--- src/rtl/noc_rx_sink.sv ---
// Receive-side sink for one mesh processor port: FWFT byte FIFO with
// almost-full back-pressure toward the mesh and a saturating overflow-drop counter.
module noc_rx_sink #(
  parameter int DEPTH = 8,
  parameter int SLACK = 2
) (
  input  logic                     clock,
  input  logic                     reset,
  input  logic [8:0]               recieve_data,
  output logic                     ready_to_mesh,
  output logic [7:0]               rd_data,
  output logic                     rd_valid,
  input  logic                     rd_ready,
  output logic [$clog2(DEPTH):0]   occupancy,
  output logic [7:0]               drop_count,
  input  logic                     clear_drops
);

  localparam int AW = $clog2(DEPTH);
  localparam logic [AW:0]   FULL_C   = (AW+1)'(DEPTH);
  localparam logic [AW:0]   HIGH_C   = (AW+1)'(DEPTH - SLACK);
  localparam logic [AW:0]   OCC_ONE  = {{AW{1'b0}}, 1'b1};
  localparam logic [AW-1:0] PTR_ONE  = {{(AW-1){1'b0}}, 1'b1};

  logic [7:0]    mem_q [DEPTH];
  logic [AW-1:0] wr_ptr_q, wr_ptr_d;
  logic [AW-1:0] rd_ptr_q, rd_ptr_d;
  logic [AW:0]   occ_q, occ_d;
  logic [7:0]    drop_q, drop_d;
  logic          write_s, drop_s, pop_s, not_empty_s;

  // Event decode and next-state; fullness is judged only on the registered count
  always_comb begin
    not_empty_s = (occ_q != {(AW+1){1'b0}});
    write_s     = recieve_data[8] && (occ_q != FULL_C);
    drop_s      = recieve_data[8] && (occ_q == FULL_C);
    pop_s       = not_empty_s && rd_ready;

    occ_d    = occ_q;
    wr_ptr_d = wr_ptr_q;
    rd_ptr_d = rd_ptr_q;
    drop_d   = drop_q;

    if (write_s && !pop_s) begin
      occ_d = occ_q + OCC_ONE;
    end else if (pop_s && !write_s) begin
      occ_d = occ_q - OCC_ONE;
    end else begin
      occ_d = occ_q;
    end

    if (write_s) begin
      wr_ptr_d = wr_ptr_q + PTR_ONE;
    end else begin
      wr_ptr_d = wr_ptr_q;
    end

    if (pop_s) begin
      rd_ptr_d = rd_ptr_q + PTR_ONE;
    end else begin
      rd_ptr_d = rd_ptr_q;
    end

    // Clear wins over a same-cycle drop
    if (clear_drops) begin
      drop_d = 8'h00;
    end else if (drop_s && (drop_q != 8'hFF)) begin
      drop_d = drop_q + 8'h01;
    end else begin
      drop_d = drop_q;
    end
  end

  // Control state with asynchronous reset
  always_ff @(posedge clock or negedge reset) begin
    if (!reset) begin
      wr_ptr_q <= {AW{1'b0}};
      rd_ptr_q <= {AW{1'b0}};
      occ_q    <= {(AW+1){1'b0}};
      drop_q   <= 8'h00;
    end else begin
      wr_ptr_q <= wr_ptr_d;
      rd_ptr_q <= rd_ptr_d;
      occ_q    <= occ_d;
      drop_q   <= drop_d;
    end
  end

  // Payload storage; contents are don't-care after reset
  always_ff @(posedge clock) begin
    if (write_s) begin
      mem_q[wr_ptr_q] <= recieve_data[7:0];
    end
  end

  assign rd_valid      = not_empty_s;
  assign rd_data       = not_empty_s ? mem_q[rd_ptr_q] : 8'h00;
  assign ready_to_mesh = (occ_q < HIGH_C);
  assign occupancy     = occ_q;
  assign drop_count    = drop_q;

endmodule

--- config.mk ---
export PLATFORM = asap7
export DESIGN_NAME = noc_rx_sink
export DESIGN_NICKNAME = d
export VERILOG_FILES = /design/src/rtl/noc_rx_sink.sv
export SDC_FILE = /design/constraint.sdc
export NUM_CORES = 1
export LEC_CHECK = 0
export ABC_AREA = 1
export ABC_CLOCK_PERIOD_IN_PS = 270
export CAP_MARGIN = 20
export CORE_MARGIN = 3
export CORE_UTILIZATION = 56
export CORNER = BC
export DETAILED_ROUTE_END_ITERATION = 8
export DONT_BUFFER_PORTS = 1
export GPL_TIMING_DRIVEN = 0
export PLACE_DENSITY = 0.74
export RECOVER_POWER = 100
export SETUP_SLACK_MARGIN = 2.0
export SYNTH_ARGS = -nofsm -noshare
export SYNTH_HDL_FRONTEND = slang
export SYNTH_SLANG_ARGS = --single-unit
export TNS_END_PERCENT = 20
--- constraint.sdc ---
# times in ps, capacitances in fF
create_clock -name clock -period 270 [get_ports clock]
set_input_delay 0 -clock clock [delete_from_list [all_inputs] [get_ports clock]]
set_output_delay 0 -clock clock [all_outputs]
set_load 2 [all_outputs]
==> reports/qor.yml, run 1 <==
status:
  run_status: "complete, no violations"
synth:
  synthAdderAreaFrac_pct: 0.338
  syn_inst: 452
  synth-xor-area-share_pct: 1.33
  yosys_warnings: 1
  yosysUniqueCellTypes: 29
  synthesis.area_sq_um: 60.3
  synth_seq_cells: 82
  synth_compound_area_share_pct: 26.8
  synthSimpleGateAreaFrac_pct: 20.0
  postSynthAreaPerCell_sq_um: 0.133
  synth_comb_area_leader: "compound AO/OA/AOI/OAI gates"
  ys_seq_area_share_pct: 42.2
sta:
  finalCritPeriodShare_pct: 94.6
  maxSlewHeadroom_pct: 79.5
  fmax_mhz: 3920
  finalCriticalPeriod_ps: 255
  worstMarginPinSlew_ps: 65.5
  setup_viol: 0
  finalSetupTns_ps: 0
  skew_ps: 3.78
  final_hold_viol_count: 0
  rsz0062_at_grt: "no"
  drv_slew: 0
clock_tree:
  cts_resized: 0
  cts.sinks: 82
  cts_root_buf: "BUFx2"
  clk_path_buf_depth: 2
  cts.clk_slew.worst_paths_ps: 28
  cts_tree: "done"
  hold_buffers: 69
  htreeDepth: 3
  cts_buffers: 9
  cts_setup_buffers: 0
  clock_latency_ps: 48
detailed_routing:
  wirelength_um: 1150
  drcViolationCount: 0
  drt_iter0_drc: 87
  vias: 4005
  via_per_inst: 6.38
  wl_per_cell_um: 1.83
  first_pass_iters: 4
  antenna_left: 0
floorplanning:
  ios: 35
  dieArea_sq_um: 268
  core_sq_um: 103
  dieHeight_um: 16.4
  start_util_pct: 58.6
  fp.dieW_um: 16.4
  core.rowCount: 37
placed_design:
  port_buffers: 0
  place_area_sq_um: 63.2
  globalplace.congestion: 0.541
  detailedPlacementHpwl_um: 885
  placed_cells: 543
pwr:
  power_density_nw_per_um2: 34800
  fin_total_pwr_mw: 2.38
  ir_worst_vdd_mv: 10.9
  p_seq_share_pct: 39.0
  swShare_pct: 37.1
  pwr-share-clk_pct: 11.1
  power.internal_mw: 1.50
  p_leak_nw: 36.5
  p_switching_uw: 884
  power_frac_comb_pct: 50.0
global_routing:
  grt_overflow_total: 0
  grt_pass1_vias: 3885
  grt_usage_pct: 5.25
  grt_max_degree: 19
  grt_pass1_wl_um: 1830
worst_setup_path:
  ff2ff_setup_slack_ps: 15
  r2r_end: "occupancy[1]"
  ff2ff_path_depth: 9
  start_kind: "flop"
  endpoint_kind: "flop"
  cp.arrival_ps: 291
  required_ps: 306
  worstPathMaxFanout: 8
  timing.rr.start: "occupancy[2]"
  crit_slowest_cell: "DFFASRHQNx1"
  worstSetupPathType: "flop to flop"
  worstPathCellList: "INVx4, NOR2x1, AO21x1, BUFx6f, INVx1, NAND2x2, FAx1, NAND2x1, OA21x2"
  max_stage_delay_ps: 59
finish:
  fin_nets: 563
  fillCellCount: 576
  multi_input_area_sq_um: 28.8
  final_common_cell: "BUFx2"
  seq_area_sq_um: 25.5
  stdcell_count: 628
  finalInstanceArea_sq_um: 68.5
  final_cell_mix: "97 x BUFx2, 71 x INVx1, 68 x NAND2x1"
  syn_to_final_growth_pct: 13.5
  drive_gt1_share_pct: 31.8
  antennaDiodeCount: 0
min_path:
  hold_class: "input port to asynchronous set/reset pin"
run:
  maxCapViolCount: 0
==> cell families after synthesis <==
kind of cell	Yosys count
XOR/XNOR	5
flip-flops	82
adder cells (fa/ha/maj)	1
AND/OR/NAND/NOR	121
AO/OA/AOI/OAI	152
buffers and inverters	90
other	1
==> flip-flops by register name, indices dropped and copies added (netlist names) <==
| signal | cells |
|---|---|
| rd_ptr_q | 3 |
| wr_ptr_q | 3 |
| drop_count | 8 |
| mem_q | 64 |
| occupancy | 4 |
==> routing by layer <==
| metal | global-route usage (%) | wire, um |
|---|---|---|
| M5 | 1.46 | 32 |
| M2 | 10.5 | 439 |
| M3 | 10.7 | 561 |
| M7 | 0 | 1 |
| M6 | 0 | 0 |
| M4 | 2.89 | 117 |
==> metrics by stage <==
| stage | hold WS, ps | utilization (%) | setup slack [ps] |
|---|---|---|---|
| 6_report | 0.869 | 66.5 | 14.6 |
| 5_1_grt | 0.456 | 66.5 | 5.70 |
| 4_1_cts | 1.41 | 67.7 | 19.7 |
| 3_5_place_dp | -16.1 | 61.4 | 23.1 |
| 3_3_place_gp | -16.1 | 61.4 | 25.8 |
| 2_1_floorplan | -16.9 | - | 38.2 |
==> cell usage after synthesis, drive strengths merged <==
| cell | number | area (sq um) |
|---|---|---|
| AOI21 | 8 | 0.933 |
| DFFHQN | 64 | 18.7 |
| INV | 72 | 3.21 |
| OA211 | 6 | 0.700 |
| AO32 | 2 | 0.233 |
| OA21 | 51 | 5.21 |
| FA | 1 | 0.204 |
| NAND3 | 4 | 0.642 |
| TIEHI | 1 | 0.0437 |
| NOR3 | 2 | 0.321 |
| DFFASRHQN | 18 | 6.82 |
| OR4 | 2 | 0.204 |
| NAND2 | 75 | 7.38 |
| AOI211 | 1 | 0.175 |
| AO21 | 51 | 4.46 |
| AOI221 | 6 | 1.22 |
| AND2 | 1 | 0.0875 |
| OAI21 | 23 | 2.68 |
| AND3 | 2 | 0.175 |
| XOR2 | 5 | 0.802 |
| BUF | 18 | 2.35 |
| AO221 | 4 | 0.583 |
| NOR2 | 35 | 3.24 |
==> power groups by stage <==
stage | Clock [mW] | Sequential (mW) | Combinational [mW]
2_1_floorplan | 0 | 0.934 | 1.04
3_3_place_gp | 0 | 0.948 | 1.14
3_5_place_dp | 0 | 0.950 | 1.15
4_1_cts | 0.265 | 0.931 | 1.23
5_1_grt | 0.277 | 0.940 | 1.25
6_report | 0.264 | 0.927 | 1.19
==> area by class of cell <==
type / count / area share, %
clock buffer: 15 / 2.04
sequential: 82 / 37.2
timing repair buffer: 69 / 7.35
buffer: 18 / 2.30
inverter: 72 / 4.66
multi-input combinational: 279 / 42.0
tap: 74 / 3.15
clock inverter: 1 / 0.106
tie: 18 / 1.15
==> worst max-delay path by stage <==
stage	startpoint	end	cells after the start	slack [ps]
final	occupancy[2]	occupancy[1]	9	15
after detailed placement	occupancy[2]	occupancy[2]	10	23
after floorplan	occupancy[2]	occupancy[2]	10	38
after global routing	occupancy[2]	occupancy[1]	9	6
after global placement	occupancy[2]	occupancy[2]	10	26
after CTS	occupancy[2]	occupancy[1]	9	20
==> worst max-delay path, delay by kind of cell, from the launching register on <==
kind,cells,cell delay (ps)
DFF,1,59
and+or+nand+nor,3,49
adders and majority gates,1,41
AOI/OAI and AO/OA,2,39
buffers and inverters,3,51
(Power assumes the default switching activity.)
==> run 2: changes to the inputs <==
--- a/config.mk
+++ b/config.mk
@@ -14,6 +14,7 @@
 export DETAILED_ROUTE_END_ITERATION = 8
 export DONT_BUFFER_PORTS = 1
 export GPL_TIMING_DRIVEN = 0
+export HOLD_SLACK_MARGIN = 12.0
 export PLACE_DENSITY = 0.74
 export RECOVER_POWER = 100
 export SETUP_SLACK_MARGIN = 2.0
==> run 2 against run 1 <==
Largest power group unchanged. Global-route usage rose by 0.11 points. Combinational power barely moved. Register-to-register slack got worse by 2 ps. Final cell count rose by 2.7%. Final area rose by 1.5%. Total power rose by 0.41%. Sequential power barely moved. Critical path depth rose by 1. Clock-buffer cell count did not move.
==> reports/qor.yml, run 2 (synthesis results as in run 1) <==
run:
  maxCapViolCount: 0
floorplanning:
  fp.dieW_um: 16.4
  dieHeight_um: 16.4
  dieArea_sq_um: 268
  core.rowCount: 37
  ios: 35
  start_util_pct: 58.6
  core_sq_um: 103
finish:
  post-route-util_pct: 67.5
  syn_to_final_growth_pct: 15.2
  largest-register: "mem_q"
  final_common_cell: "BUFx2"
  largest_register_ffs: 64
  drive_gt1_share_pct: 33.8
  finalInstanceArea_sq_um: 69.5
  antennaDiodeCount: 0
  final_cell_mix: "114 x BUFx2, 70 x INVx1, 70 x NAND2x1"
  stdcell_count: 645
  fin_nets: 580
worst_setup_path:
  cp.arrival_ps: 298
  worstSetupPathType: "flop to flop"
  startpoint: "occupancy[2]"
  ff2ff_path_depth: 10
  start_kind: "flop"
  timing.rr.start: "occupancy[2]"
  worstPathMaxFanout: 10
  required_ps: 311
  endpoint_kind: "flop"
global_routing:
  grt_overflow_total: 0
  grt_use_m4_pct: 2.97
  use_m2_pct: 10.5
  grt_usage_pct: 5.37
  grt_pass1_wl_um: 1870
  use_m3_pct: 11.1
  grt_pass1_vias: 3991
  gr-max-usage-layer: "M3"
  grt_max_degree: 19
clock_tree:
  cts_tree: "done"
  clk_path_buf_depth: 2
  cts_buffers: 9
  htreeDepth: 3
  cts.clk_slew.worst_paths_ps: 28
  cts_root_buf: "BUFx2"
  cts_resized: 0
  clock_latency_ps: 48
  cts.sinks: 82
sta:
  rsz0062_at_grt: "yes"
  finalCriticalPeriod_ps: 257
  drv_slew: 0
  finalCritPeriodShare_pct: 95.3
  final_hold_viol_count: 0
  maxSlewHeadroom_pct: 79.6
  fmax_mhz: 3890
  skew_ps: 4.04
  worstMarginPinSlew_ps: 65.2
  finalSetupTns_ps: 0
  setup_viol: 0
  holdWs_ps: 12.8
detailed_routing:
  antenna_left: 0
  wirelength_um: 1180
  vias: 4125
  first_pass_iters: 4
  via_per_inst: 6.40
  wl_per_cell_um: 1.83
  drcViolationCount: 0
  drt_iter0_drc: 76
placed_design:
  port_buffers: 0
  place_area_sq_um: 63.2
  placed_cells: 543
  globalplace.congestion: 0.541
  detailedPlacementHpwl_um: 885
pwr:
  power_density_nw_per_um2: 34400
  p_leak_nw: 36.8
  ir_worst_vdd_mv: 11.1
min_path:
  hold_class: "input port to asynchronous set/reset pin"
status:
  run_status: "complete, no violations"
## run 2: cell types whose count changed in the layout (fill, tap and decap cells not counted)
| cell | delta |
|---|---|
| BUFx12f | -1 |
| BUFx2 | +17 |
| BUFx3 | +1 |
| INVx1 | -1 |
| INVx2 | +1 |
| NAND2x1 | +2 |
| NAND2x2 | -2 |
| NOR2x1 | -1 |
| NOR2x2 | +1 |
## run 2: layer usage
| layer | wire length (um) | part of all wire, % |
|---|---|---|
| M5 | 29 | 2.5 |
| M3 | 585 | 50 |
| M4 | 124 | 11 |
| M7 | 0 | 0 |
| M6 | 0 | 0 |
| M2 | 438 | 37 |
## run 2: cell type report
cell class | instances | area [sq um]
clock inverter | 1 | 0.0729
tap | 74 | 2.16
sequential | 82 | 25.5
multi-input combinational | 279 | 28.7
inverter | 72 | 3.21
fill | 573 | 33.5
tie | 18 | 0.787
clock buffer | 15 | 1.40
buffer | 18 | 1.39
timing repair buffer | 86 | 6.28
## run 2: critical path: stages (launching register included)
cell and delay (ps):
DFFASRHQNx1 57, INVx4 13, NOR2x2 14, AO21x1 18
BUFx2 14, BUFx6f 15, OR4x1 24, BUFx2 24
BUFx2 36, OAI21x1 14, BUFx2 15
## run 2: worst paths after layout
path	end	slack, ps
worst max-delay path	mem_q[4][5]	13
worst min-delay path	occupancy[1]	13
worst max register to register	mem_q[4][5]	13
worst min register to register	mem_q[6][6]	45
max in group asynchronous	drop_count[0]	239
min in group clock	mem_q[7][2]	18
## run 2: power breakdown
part           total [mW]  internal, mW  switching (mW)
sequential          0.928         0.795           0.133
clock               0.266         0.111           0.155
combinational        1.20         0.594           0.603
## run 2: timing repair
item | CTS | global route
hold buffers | 85 | 0
hold endpoints to repair | 99 | 0
setup endpoints to repair | 0 | 2
setup buffers | 0 | 1
## run 2: per-stage QoR
stage	worst slack [ps]	power, mW
floorplan	38.2	1.98
global placement	25.8	2.08
global route	3.79	2.48
CTS	9.54	2.43
finish	12.6	2.39
detailed placement	23.1	2.10
